<file path="src/rtl/uart_rx_sequencer.sv">
// Frame controller for the UART receive path: start/data/parity/stop sequencing, error checks
// and a one-deep hold register with valid/ready. Optional break detection: UART_RX_BREAK_DET_EN.
module uart_rx_sequencer #(
    parameter int DATA_W  = 8,
    parameter int PRESC_W = 6,
    parameter int EDGE_W  = 5,
    parameter int BIT_W   = 4
) (
    input  logic              clk,
    input  logic              rst,
    input  logic              RX_IN,
    input  logic [PRESC_W-1:0] prescale,
    input  logic              par_en,
    input  logic              par_typ,
    input  logic [EDGE_W-1:0] edge_cnt,
    input  logic [BIT_W-1:0]  bit_cnt,
    input  logic              sampled_bit,
    input  logic [DATA_W-1:0] p_data,
    output logic              edge_bit_cnt_enable,
    output logic              bit_cnt_reset,
    output logic              data_sample_en,
    output logic              deser_en,
    output logic [DATA_W-1:0] rx_data,
    output logic              rx_valid,
    input  logic              rx_ready,
    output logic              par_err,
    output logic              stp_err,
`ifdef UART_RX_BREAK_DET_EN
    output logic              brk_det,
`endif
    output logic              ovr_err
);

    typedef enum logic [2:0] {
        S_IDLE,
        S_START,
        S_DATA,
        S_PARITY,
        S_STOP,
        S_BREAK
    } state_t;

    state_t              r_state;
    state_t              w_next;
    logic [1:0]          r_psel;
    logic [1:0]          w_psel;
    logic [EDGE_W-1:0]   w_cp;
    logic [EDGE_W-1:0]   w_be;
    logic                w_at_cp;
    logic                w_at_be;
    logic                w_last_data;
    logic                w_frame_end;
    logic                w_stop_bad;
    logic                w_is_break;
    logic                w_good;
    logic                w_load;
    logic                r_par_acc;
    logic                r_par_bad;
    logic [DATA_W-1:0]   r_rx_data;
    logic                r_rx_valid;
    logic                r_par_err;
    logic                r_stp_err;
    logic                r_ovr_err;

    // Unsupported prescale values fall back to 8x oversampling
    always_comb begin
        if (prescale == PRESC_W'(16))
            w_psel = 2'd1;
        else if (prescale == PRESC_W'(32))
            w_psel = 2'd2;
        else
            w_psel = 2'd0;
    end

    // Check point sits at P/2+2 so the sampler's majority vote has settled
    always_comb begin
        case (r_psel)
            2'd1: begin
                w_cp = EDGE_W'(10);
                w_be = EDGE_W'(15);
            end
            2'd2: begin
                w_cp = EDGE_W'(18);
                w_be = EDGE_W'(31);
            end
            default: begin
                w_cp = EDGE_W'(6);
                w_be = EDGE_W'(7);
            end
        endcase
    end

    assign w_at_cp     = (edge_cnt == w_cp);
    assign w_at_be     = (edge_cnt == w_be);
    assign w_last_data = (bit_cnt == BIT_W'(DATA_W));
    assign w_frame_end = (r_state == S_STOP) && w_at_cp;
    assign w_stop_bad  = ~sampled_bit;
    assign w_good      = w_frame_end && !w_stop_bad && !r_par_bad;
    assign w_load      = w_good && (!r_rx_valid || rx_ready);

`ifdef UART_RX_BREAK_DET_EN
    logic r_any_one;
    logic r_brk_det;

    assign w_is_break = w_frame_end && w_stop_bad && !r_any_one;
    assign brk_det    = r_brk_det;

    always_ff @(posedge clk or negedge rst) begin
        if (!rst) begin
            r_any_one <= 1'b0;
            r_brk_det <= 1'b0;
        end else begin
            r_brk_det <= w_is_break;
            if (r_state == S_IDLE)
                r_any_one <= 1'b0;
            else if ((r_state == S_DATA || r_state == S_PARITY) && w_at_cp && sampled_bit)
                r_any_one <= 1'b1;
        end
    end
`else
    assign w_is_break = 1'b0;
`endif

    always_comb begin
        w_next              = r_state;
        edge_bit_cnt_enable = 1'b0;
        bit_cnt_reset       = 1'b0;
        data_sample_en      = 1'b0;
        deser_en            = 1'b0;
        case (r_state)
            S_IDLE: begin
                bit_cnt_reset = 1'b1;
                if (!RX_IN)
                    w_next = S_START;
            end
            S_START: begin
                edge_bit_cnt_enable = 1'b1;
                data_sample_en      = 1'b1;
                if (w_at_cp && sampled_bit)
                    w_next = S_IDLE;
                else if (w_at_be)
                    w_next = S_DATA;
            end
            S_DATA: begin
                edge_bit_cnt_enable = 1'b1;
                data_sample_en      = 1'b1;
                deser_en            = w_at_cp;
                if (w_at_be && w_last_data)
                    w_next = par_en ? S_PARITY : S_STOP;
            end
            S_PARITY: begin
                edge_bit_cnt_enable = 1'b1;
                data_sample_en      = 1'b1;
                if (w_at_be)
                    w_next = S_STOP;
            end
            S_STOP: begin
                edge_bit_cnt_enable = 1'b1;
                data_sample_en      = 1'b1;
                // Leave at the check point so a start edge half a bit later is not missed
                if (w_at_cp)
                    w_next = w_is_break ? S_BREAK : S_IDLE;
            end
            S_BREAK: begin
                bit_cnt_reset = 1'b1;
                if (RX_IN)
                    w_next = S_IDLE;
            end
            default: w_next = S_IDLE;
        endcase
    end

    always_ff @(posedge clk or negedge rst) begin
        if (!rst) begin
            r_state    <= S_IDLE;
            r_psel     <= 2'd0;
            r_par_acc  <= 1'b0;
            r_par_bad  <= 1'b0;
            r_rx_data  <= '0;
            r_rx_valid <= 1'b0;
            r_par_err  <= 1'b0;
            r_stp_err  <= 1'b0;
            r_ovr_err  <= 1'b0;
        end else begin
            r_state   <= w_next;
            r_par_err <= w_frame_end && r_par_bad && !w_is_break;
            r_stp_err <= w_frame_end && w_stop_bad && !w_is_break;
            r_ovr_err <= w_good && r_rx_valid && !rx_ready;
            if (r_state == S_IDLE && !RX_IN)
                r_psel <= w_psel;
            if (r_state == S_IDLE) begin
                r_par_acc <= 1'b0;
                r_par_bad <= 1'b0;
            end else begin
                if (r_state == S_DATA && w_at_cp)
                    r_par_acc <= r_par_acc ^ sampled_bit;
                if (r_state == S_PARITY && w_at_cp && (sampled_bit != (r_par_acc ^ par_typ)))
                    r_par_bad <= 1'b1;
            end
            // A load in the same cycle as an accept keeps valid high with the new data
            if (w_load) begin
                r_rx_data  <= p_data;
                r_rx_valid <= 1'b1;
            end else if (r_rx_valid && rx_ready) begin
                r_rx_valid <= 1'b0;
            end
        end
    end

    assign rx_data  = r_rx_data;
    assign rx_valid = r_rx_valid;
    assign par_err  = r_par_err;
    assign stp_err  = r_stp_err;
    assign ovr_err  = r_ovr_err;

endmodule

</file>
<file path="config.mk">
export PLATFORM = asap7
export DESIGN_NAME = uart_rx_sequencer
export DESIGN_NICKNAME = d
export VERILOG_FILES = /design/src/rtl/uart_rx_sequencer.sv
export SDC_FILE = /design/constraint.sdc
export NUM_CORES = 1
export LEC_CHECK = 0
export ABC_AREA = 1
export BUFFER_PORTS_ARGS = -buffer_cell BUFx4_ASAP7_75t_R
export CAP_MARGIN = 10
export CELL_PAD_IN_SITES_DETAIL_PLACEMENT = 0
export CELL_PAD_IN_SITES_GLOBAL_PLACEMENT = 1
export CORE_ASPECT_RATIO = 1.75
export CORE_UTILIZATION = 28
export CORNER = TC
export CTS_CLUSTER_DIAMETER = 40
export DETAILED_ROUTE_END_ITERATION = 16
export GPL_TIMING_DRIVEN = 0
export PLACE_DENSITY = 0.63
export RECOVER_POWER = 50
export SYNTH_ARGS = -nofsm -noshare
export SYNTH_HDL_FRONTEND = slang
export SYNTH_SLANG_ARGS = --single-unit
</file>
<file path="constraint.sdc">
# times in ps, capacitances in fF
create_clock -name clk -period 420 [get_ports clk]
set_input_delay 42 -clock clk [delete_from_list [all_inputs] [get_ports clk]]
set_output_delay 42 -clock clk [all_outputs]
set_load 1 [all_outputs]
</file>
==> out/metrics.csv, run 1 <==
stage;metric;value;unit
route;post-route ant nets;0;
power_and_ir_drop;total power;264.5;uW
yosys;Syn. warnings;1;
timing;fmax;2856;MHz
global_route;vias in the first global route;1401;
placed_design;final RePlAce weighted congestion;0.4849;
setup_path;CP top delay family;flip-flops;
route;wire length on M2;116;um
setup_path;crit path max fanout;4;
yosys;Synth area leaders;DFFASRHQNx1, INVx1, NAND2x1, OAI21x1, NOR2x1;
route;Initial DRT Pass Iterations;2;
timing;Final min period;350.1;ps
yosys;main combinational cell family by area after synthesis;simple AND/OR/NAND/NOR gates;
final_layout;share of layout cells above drive strength 1;0.3272;
route;drt wl/cell;1.215;um
setup_path;CP max-delay cell;DFFASRHQNx1;
setup_path;critical path type;reg -> out;
final_layout;Layout Nets;248;
min_path;worst hold path type;in -> async;
power_and_ir_drop;peak supply drop;0.002546;V
timing;Slew Limit Headroom;0.7264;
yosys;post-synthesis xor/xnor area fraction;0.06849;
floorplan;die width;8.252;um
floorplan;Starting Density;0.2857;
floorplan;full die area;106.8;um^2
clocking;Num CTS Buffers;3;
timing;Setup TNS;0;ps
clocking;clock sinks;19;
global_route;first-pass GRT wire length;603;um
timing;final hold violations;0;
yosys;Netlist Area Pre-Place;19.16;um^2
timing;Slew Limit Fails;0;
yosys;leading area contributor after synthesis;DFFASRHQNx1;
clocking;Root Buffer;BUFx4;
timing;Final period util;0.8335;
floorplan;# rows;40;
final_layout;highest-count cells in the layout ignoring fill and taps;BUFx4, INVx1, DFFASRHQNx1, TIEHIx1, NAND2x1;
power_and_ir_drop;pwr/cell area;9643;nW/um^2
route;M3 wire length;190;um
setup_path;Setup crit start kind;flop;
route;DR DRC count;0;
floorplan;IO Pins;46;
final_layout;commonest non-fill, non-tap cell in the layout;BUFx4;
timing;Worst-Margin Slew;87.56;ps
setup_path;Crit path largest cell delay;79;ps
clocking;H-tree depth;1;
yosys;register bit total from synthesis;19;
power_and_ir_drop;leakage;21.34;nW
clocking;Clock Latency Late Sink;53;ps
final_layout;area grow syn2layout;43.15;%
outcome;status;finished, final reports clean;
setup_path;cells along the critical path;INVx2 > NAND2x1 > XOR2x2 > INVx1 > NAND3x1 > NOR2x1 > BUFx4;
global_route;largest net degree at the start of global routing;20;
floorplan;Core Area;67.07;um^2
route;Iter 0 DRT Violations;25;
yosys;Simple-Gate Fraction of Synth Area;0.3021;
route;Vias per Instance;4.495;
setup_path;Critical Path AT;308;ps
clocking;total setup buffers inserted after CTS;0;
final_layout;Antenna diodes;0;
yosys;Compound-Gate Fraction of Synth Area;0.1393;
flow_run;Max Cap Violations;0;
route;detailed-route via count;1335;
yosys;post-synthesis sequential area ratio;0.3760;
yosys;Syn Inst Count;149;
yosys;mean area per synthesized cell;0.1286;um^2
timing;Fin Clk Skew;3.397;ps
setup_path;Setup crit end kind;primary output;
clocking;Worst-path clk slew;23;ps
yosys;Synth top area share;0.3760;
route;final WL;361;um
global_route;Total Routing Usage GR;0.04632;
yosys;Synth cell types;26;
clocking;Clock Tree Buf Depth;2;
route;M4 wire length;28;um
placed_design;Final HPWL DP;315;um
yosys;adder-cell share of the synthesized area;0;
setup_path;WP data required;378;ps
floorplan;Die Ht;12.94;um
setup_path;Bufs and invs on worst path;3;
clocking;CTS tree;done;
timing;RSZ-0062 raised after global routing;false;
timing;Setup-failing EPs final;0;
global_route;gr ovfl total;0;
placed_design;number of port buffers;45;
synth_stat cells (all sizes together):
| cell | number |
|---|---|
| BUF | 2 |
| TIEHI | 1 |
| AO21 | 4 |
| AOI21 | 7 |
| OR4 | 2 |
| OA21 | 1 |
| OAI21 | 11 |
| NAND3 | 3 |
| AND3 | 6 |
| XOR2 | 8 |
| NOR3 | 4 |
| INV | 40 |
| NAND2 | 19 |
| NOR2 | 14 |
| OA211 | 1 |
| OR3 | 4 |
| AND2 | 3 |
| DFFASRHQN | 19 |
layout make-up:
cell class	instances	area, um^2
inverters	40	1.808
plain buffers	2	0.3353
fillers	380	39.64
well taps	80	2.333
tie cells	19	0.8311
clock buffers	4	0.5103
repair buffers	46	4.636
multi-input cells	87	9.769
flip-flops and latches	19	7.203
final timing paths:
path | start | end | slack, ps | depth (start not counted)
worst min-delay path | rst | rx_data[7]$_DFFE_PN0P_ | 12 | 2
worst max-delay path | r_psel[0]$_DFFE_PN0P_ | deser_en | 70 | 7
worst min register to register | rx_data[3]$_DFFE_PN0P_ | rx_data[3]$_DFFE_PN0P_ | 56 | 1
min in group clk | p_data[5] | rx_data[5]$_DFFE_PN0P_ | 14 | 3
worst max register to register | r_psel[1]$_DFFE_PN0P_ | rx_data[1]$_DFFE_PN0P_ | 117 | 9
max in group asynchronous | rst | r_state[1]$_DFFE_PN0P_ | 384 | 2
per-layer routing:
layer	share of wire	vias to the layer above	global-route usage
M1	-	562	-
M2	0.32	696	0.07489
M3	0.53	55	0.1019
M4	0.078	22	0.01717
M5	0.069	0	0.03291
M6	0	0	0
M7	0	-	0
worst register-to-register path, delay by kind of cell, from the launching register on:
| kind | cells | stage delay, ps |
|---|---|---|
| AO/OA/AOI/OAI | 2 | 34 |
| buffers and inverters | 3 | 73 |
| flip-flops | 1 | 79 |
| AND/OR/NAND/NOR | 4 | 101 |
state kept, by name, summed over array words and instances (netlist names):
signal / flops
r_state: 3
rx_data: 8
ovr_err: 1
rx_valid: 1
r_par_acc: 1
stp_err: 1
r_psel: 2
par_err: 1
r_par_bad: 1
where the power goes:
group	switching (mW)	internal (mW)	leakage [nW]
Combinational	0.0744	0.0718	17.4
Sequential	0.0135	0.0643	3.29
Clock	0.0175	0.0229	0.665
kinds of logic (layout without fill, tap and decap cells):
family | count (synthesis) | in the layout
AOI/OAI and AO/OA | 24 | 24
xor gates and xnor gates | 8 | 8
buffers and inverters | 42 | 92
DFF | 19 | 19
other | 1 | 19
and+or+nand+nor | 55 | 55
metrics by stage:
step           utilization  instance area [um^2]  cells  setup WS, ps  hold slack (ps)
2_1_floorplan            -                 19.95    167         132.9            20.84
3_3_place_gp        0.4007                 26.87    292         113.2            52.07
3_5_place_dp        0.4007                 26.87    292         109.6            52.24
4_1_cts             0.4093                 27.45    297         68.37            5.538
5_1_grt             0.4089                 27.43    297         59.47            11.39
6_report            0.4089                 27.43    297         69.92            12.00
timing repair:
item	4_1_cts	5_1_grt
hold buffers	1	0
hold endpoints to repair	19	0
resized for setup	0	0
Power figures use the tool's default switching activity.
==> inputs of run 2 (changes only) <==
==> constraint.sdc (replaced) <==
# times in ps, capacitances in fF
create_clock -name clk -period 340 [get_ports clk]
set_input_delay 34 -clock clk [delete_from_list [all_inputs] [get_ports clk]]
set_output_delay 34 -clock clk [all_outputs]
set_load 1 [all_outputs]
==> run 2 against run 1 <==
  * Total power up 24%
  * Global-route usage up 0.068 points
  * Hold slack worse by 6.1 ps
  * Routed wire length up 1.4%
  * Largest power group unchanged
  * Largest cell class unchanged
  * Core utilization up 0.74 points
  * Critical path depth down 2
==> out/metrics.csv, run 2 (synthesis results as in run 1) <==
stage;metric;value;unit;change
timing;Worst-Margin Slew;57.01;ps;-30.55 ps
setup_path;WP data required;306;ps;-72 ps
power_and_ir_drop;Power Internal;197.5;uW;+24%
power_and_ir_drop;Clock Power Share;0.152;;about the same
route;final WL;366;um;+1.4%
power_and_ir_drop;pwr/cell area;11730;nW/um^2;+22%
setup_path;CP max-delay cell;DFFASRHQNx1;;
setup_path;Critical Path AT;296;ps;-12 ps
route;Iter 0 DRT Violations;20;;-20%
placed_design;final RePlAce weighted congestion;0.4849;;unchanged
timing;RSZ-0062 raised after global routing;false;;
setup_path;critical path type;reg -> out;;
power_and_ir_drop;leakage;22.27;nW;+4.4%
global_route;first-pass GRT wire length;609;um;+1.0%
route;DR DRC count;0;;unchanged
floorplan;full die area;106.8;um^2;unchanged
clocking;H-tree depth;1;;unchanged
flow_run;Max Cap Violations;0;;unchanged
timing;fmax;3029;MHz;
timing;Final min period;330.1;ps;
floorplan;IO Pins;46;;unchanged
clocking;Root Buffer;BUFx4;;
power_and_ir_drop;Gate power share;0.555;;+0.002
clocking;clock sinks;19;;unchanged
global_route;vias in the first global route;1413;;+0.86%
final_layout;Antenna diodes;0;;unchanged
global_route;Total Routing Usage GR;0.04700;;+0.0006792
floorplan;Die Ht;12.94;um;unchanged
floorplan;Starting Density;0.2857;;unchanged
setup_path;crit path max fanout;4;;unchanged
power_and_ir_drop;NetSw;130.1;uW;+23%
floorplan;# rows;40;;unchanged
timing;Slew Limit Fails;0;;unchanged
clocking;Clock Tree Buf Depth;2;;unchanged
clocking;Clock Latency Late Sink;53;ps;about the same
clocking;CTS tree;done;;
route;Vias per Instance;4.459;;-0.81%
timing;Slew Limit Headroom;0.8219;;+0.09548
final_layout;Largest register FFs;8;;unchanged
outcome;status;finished, final reports clean;;
final_layout;highest-count cells in the layout ignoring fill and taps;BUFx4, INVx1, DFFASRHQNx1, TIEHIx1, NAND2x1;;
timing;tightest hold margin;5.929;ps;-6.069 ps
final_layout;fin area;27.92;um^2;+1.8%
global_route;largest net degree at the start of global routing;12;;-40%
setup_path;cells along the critical path;XOR2x1 > XOR2x2 > NAND3x1 > NOR2x1 > BUFx4;;
power_and_ir_drop;Sw Ratio;0.3972;;-0.001315
timing;final hold violations;0;;unchanged
timing;Setup-failing EPs final;0;;unchanged
setup_path;Crit path largest cell delay;81;ps;+2 ps
route;drt wl/cell;1.208;um;-0.62%
timing;Fin Clk Skew;3.324;ps;-0.07358 ps
placed_design;DP Area;26.87;um^2;unchanged
final_layout;final core utilization;0.4163;;+0.007391
final_layout;area grow syn2layout;45.74;%;
power_and_ir_drop;sequential share of power;0.293;;about the same
setup_path;Setup crit start kind;flop;;
clocking;Num CTS Buffers;3;;unchanged
floorplan;die width;8.252;um;unchanged
route;post-route ant nets;0;;unchanged
timing;Final period util;0.9710;;
setup_path;Setup crit end kind;primary output;;
timing;Setup TNS;0;ps;unchanged
placed_design;number of port buffers;45;;unchanged
route;detailed-route via count;1351;;+1.2%
final_layout;share of layout cells above drive strength 1;0.3453;;+0.01810
final_layout;Filler cells;378;;-0.53%
route;Initial DRT Pass Iterations;2;;unchanged
power_and_ir_drop;peak supply drop;0.003145;V;+24%
floorplan;Core Area;67.07;um^2;unchanged
placed_design;Final HPWL DP;315;um;unchanged
final_layout;Layout Nets;254;;+2.4%
clocking;Worst-path clk slew;23;ps;about the same
global_route;gr ovfl total;0;;unchanged
min_path;worst hold path type;in -> reg;;
power_and_ir_drop;total power;327.6;uW;+24%
final_layout;commonest non-fill, non-tap cell in the layout;BUFx4;;
-- run 2: cell types whose count changed in the layout (fill, tap and decap cells not counted), sizes merged --
cell | previous run | this run
BUF | 52 | 58
-- run 2: metrics by stage --
stage          cells  setup WS [ps]
2_1_floorplan    167          52.94
3_3_place_gp     292          33.24
3_5_place_dp     292          29.59
4_1_cts          300         0.9412
5_1_grt          303         0.4662
6_report         303          9.865
-- run 2: repair_timing --
action,in CTS,in global routing
resized for setup,0,0
pin swaps,0,2
setup buffers,1,3
hold endpoints to repair,19,0
endpoints found under the setup margin,1,1
hold buffers,3,0
-- run 2: metal layers --
layer	global-route usage	vias to the layer above	wire length, um
M1	-	574	-
M2	0.07668	700	119
M3	0.1037	55	192
M4	0.01678	22	28
M5	0.03291	0	25
M6	0	0	0
M7	0	-	0
-- run 2: power groups by stage --
stage	clock network (mW)	logic (mW)	registers (mW)
finish	0.0497	0.182	0.0959
global route	0.0538	0.194	0.0977
CTS	0.0518	0.185	0.0964
detailed placement	0	0.184	0.0984
global placement	0	0.184	0.0980
floorplan	0	0.128	0.0961
-- run 2: worst paths after layout --
kind	cells past startpoint	endpoint	slack, ps	start
hold reg to reg	1	rx_data[3]$_DFFE_PN0P_	55	rx_data[3]$_DFFE_PN0P_
hold / removal	3	rx_data[5]$_DFFE_PN0P_	6	p_data[5]
setup reg to reg	9	r_state[1]$_DFFE_PN0P_	28	r_psel[1]$_DFFE_PN0P_
setup / recovery	5	deser_en	10	r_psel[1]$_DFFE_PN0P_
max in group asynchronous	4	rx_data[3]$_DFFE_PN0P_	272	rst
min in group asynchronous	3	r_par_bad$_DFFE_PN0P_	8	rst
-- run 2: critical path, delay by kind of cell (launching register included) --
| family | cells | cell delay (ps) |
|---|---|---|
| DFF | 1 | 81 |
| xor gates and xnor gates | 2 | 78 |
| and+or+nand+nor | 2 | 51 |
| buffers and inverters | 1 | 32 |
-- run 2: layout make-up --
cell class,instances,area [um^2],area share
Buffer,2,0.3353,0.01201
Clock buffer,4,0.5103,0.01828
Inverter,40,1.808,0.06475
Multi-Input combinational cell,87,9.769,0.3499
Sequential cell,19,7.203,0.2580
Tap cell,80,2.333,0.08355
Tie cell,19,0.8311,0.02977
Timing Repair Buffer,52,5.132,0.1838
==> inputs of run 3 (changes only) <==
--- a/config.mk
+++ b/config.mk
@@ -16,7 +16,7 @@
 export CTS_CLUSTER_DIAMETER = 40
 export DETAILED_ROUTE_END_ITERATION = 16
 export GPL_TIMING_DRIVEN = 0
-export PLACE_DENSITY = 0.63
+export PLACE_DENSITY = 0.65
 export RECOVER_POWER = 50
 export SYNTH_ARGS = -nofsm -noshare
 export SYNTH_HDL_FRONTEND = slang
==> constraint.sdc (replaced) <==
# times in ps, capacitances in fF
create_clock -name clk -period 300 [get_ports clk]
set_input_delay 30 -clock clk [delete_from_list [all_inputs] [get_ports clk]]
set_output_delay 30 -clock clk [all_outputs]
set_load 1 [all_outputs]
==> run 3 against run 2 <==
  * The run now ends with setup timing unresolved
  * Sequential power up 9%
  * Global-route usage up 0.18 points
  * Core utilization up 3.0 points
  * Final area up 7.3%
  * First-iteration DRC count down 65%
  * Routed wire length up 1.9%
  * Clock skew up 0.18 ps
  * Hold slack worse by 3.9 ps
  * Combinational power up 25%
  * Via count up 3.3%
  * Clock-buffer cell count unchanged
  * Clock power up 12%
  * Critical path type unchanged
==> out/metrics.csv, run 3 (synthesis results as in run 1) <==
stage;metric;value;unit;change
final_layout;highest-count cells in the layout ignoring fill and taps;BUFx4, INVx1, BUFx3;;
min_path;worst hold path type;in -> reg;;
timing;Slew Limit Headroom;0.7393;;-0.08256
final_layout;Layout Nets;272;;+7.1%
setup_path;WP data required;270;ps;-36 ps
final_layout;area grow syn2layout;56.39;%;
setup_path;crit path max fanout;4;;unchanged
final_layout;Largest register FFs;8;;unchanged
outcome;status;complete, but fails checks;;
clocking;Clock Latency Late Sink;52;ps;about the same
clocking;H-tree depth;1;;unchanged
setup_path;critical path type;reg -> out;;
final_layout;Antenna diodes;0;;unchanged
timing;final setup margin;-3.375;ps;-13.24 ps
timing;Final min period;303.4;ps;
setup_path;Critical Path AT;273;ps;-23 ps
flow_run;Max Cap Violations;0;;unchanged
global_route;gr ovfl total;0;;unchanged
power_and_ir_drop;pwr/cell area;12970;nW/um^2;+11%
power_and_ir_drop;leakage;26.53;nW;+19%
clocking;Worst-path clk slew;23;ps;about the same
floorplan;IO Pins;46;;unchanged
placed_design;final RePlAce weighted congestion;0.4798;;-1.1%
route;DR DRC count;0;;unchanged
route;drt wl/cell;1.162;um;-3.8%
final_layout;Final Non-Filler Cells;321;;+5.9%
route;final WL;373;um;+1.9%
global_route;first-pass GRT wire length;648;um;+6.4%
setup_path;Setup crit end kind;primary output;;
timing;Setup-failing EPs final;1;;+1
floorplan;die width;8.252;um;unchanged
timing;Slew Limit Fails;0;;unchanged
final_layout;share of layout cells above drive strength 1;0.4108;;+0.06550
route;Iter 0 DRT Violations;7;;-65%
timing;final hold violations;0;;unchanged
setup_path;critical path startpoint;r_psel[1]$_DFFE_PN0P_;;
floorplan;full die area;106.8;um^2;unchanged
placed_design;number of port buffers;45;;unchanged
global_route;Total Routing Usage GR;0.04884;;+0.001837
floorplan;Die Ht;12.94;um;unchanged
timing;Worst-Margin Slew;83.43;ps;+26.42 ps
placed_design;Final HPWL DP;304.1;um;-3.5%
clocking;Clock Tree Buf Depth;2;;unchanged
global_route;vias in the first global route;1500;;+6.2%
min_path;hold_sp;p_data[6];;
route;Initial DRT Pass Iterations;3;;+1
route;Vias per Instance;4.346;;-2.5%
clocking;CTS tree;done;;
clocking;Num CTS Buffers;3;;unchanged
floorplan;# rows;40;;unchanged
global_route;largest net degree at the start of global routing;20;;+8
final_layout;commonest non-fill, non-tap cell in the layout;BUFx4;;
outcome;failing checks;setup timing;;
timing;RSZ-0062 raised after global routing;true;;
setup_path;Setup crit start kind;flop;;
power_and_ir_drop;peak supply drop;0.003798;V;+21%
setup_path;FF-to-FF Start;r_psel[1]$_DFFE_PN0P_;;
route;detailed-route via count;1395;;+3.3%
final_layout;Filler cells;373;;-1.3%
clocking;clock sinks;19;;unchanged
timing;Setup TNS;-3.375;ps;-3.375 ps
timing;Fin Clk Skew;3.504;ps;+0.1800 ps
timing;Final period util;1.011;;
clocking;Root Buffer;BUFx4;;
route;post-route ant nets;0;;unchanged
floorplan;Starting Density;0.2857;;unchanged
floorplan;Core Area;67.07;um^2;unchanged
timing;fmax;3296;MHz;
placed_design;placed insts;292;;unchanged
## run 3: cell count changes in the layout (fill, tap and decap cells not counted), sizes merged
cell  previous run  this run
BUF             58        76
## run 3: worst paths after layout
path	to	slack, ps	cells past startpoint
setup reg to reg	r_state[1]$_DFFE_PN0P_	1	8
hold / removal	rx_data[6]$_DFFE_PN0P_	2	3
max in group asynchronous	rx_data[4]$_DFFE_PN0P_	256	3
setup / recovery	deser_en	-3	5
hold reg to reg	rx_data[5]$_DFFE_PN0P_	55	1
min in group asynchronous	r_state[0]$_DFFE_PN0P_	23	3
## run 3: layout make-up
| class | instances | area [um^2] | share of cell area |
|---|---|---|---|
| Sequential cell | 19 | 7.203 | 0.2404 |
| Tie cell | 19 | 0.8311 | 0.02774 |
| Clock buffer | 4 | 0.5103 | 0.01703 |
| Tap cell | 80 | 2.333 | 0.07786 |
| Buffer | 2 | 0.3353 | 0.01119 |
| Inverter | 40 | 1.852 | 0.06180 |
| Multi-Input combinational cell | 87 | 9.958 | 0.3324 |
| Timing Repair Buffer | 70 | 6.940 | 0.2316 |
## run 3: repair_timing
item / CTS / global route
hold buffers: 2 / 0
hold endpoints to repair: 19 / 0
gates cloned: 0 / 1
endpoints found under the setup margin: 13 / 14
pin swaps: 6 / 8
resized for setup: 4 / 4
setup buffers: 19 / 5
## run 3: where the power goes
| group | internal (mW) | leakage (nW) | switching [mW] |
|---|---|---|---|
| clock network | 0.0321 | 0.665 | 0.0238 |
| logic | 0.115 | 22.6 | 0.112 |
| registers | 0.0900 | 3.29 | 0.0153 |
## run 3: critical path, cell delays in order, from the launching register on
cell and delay [ps]:
DFFASRHQNx1 81, XOR2x1 40, XOR2x2 42, NAND3x1 13
NOR2x1 20, BUFx4f 22
## run 3: metal layers
layer / share of wire / wire (um) / global-route usage / vias to the layer above
M1: - / - / - / 610
M2: 0.33 / 122 / 0.07956 / 704
M3: 0.53 / 199 / 0.1110 / 59
M4: 0.072 / 27 / 0.01600 / 22
M5: 0.062 / 23 / 0.03130 / 0
M6: 0 / 0 / 0 / 0
M7: 0 / 0 / 0 / -
## run 3: metrics by stage
step	hold slack (ps)	power, mW	worst slack (ps)	instance area (um^2)	utilization
after global placement	40.27	0.3189	-6.212	26.87	0.4007
final	2.000	0.3886	-3.375	29.96	0.4467
after global routing	0.009937	0.4086	-14.51	29.96	0.4467
after CTS	0.5963	0.3898	-7.995	29.44	0.4389
after detailed placement	40.74	0.3191	-7.425	26.87	0.4007
after floorplan	8.837	0.2543	12.94	19.95	-
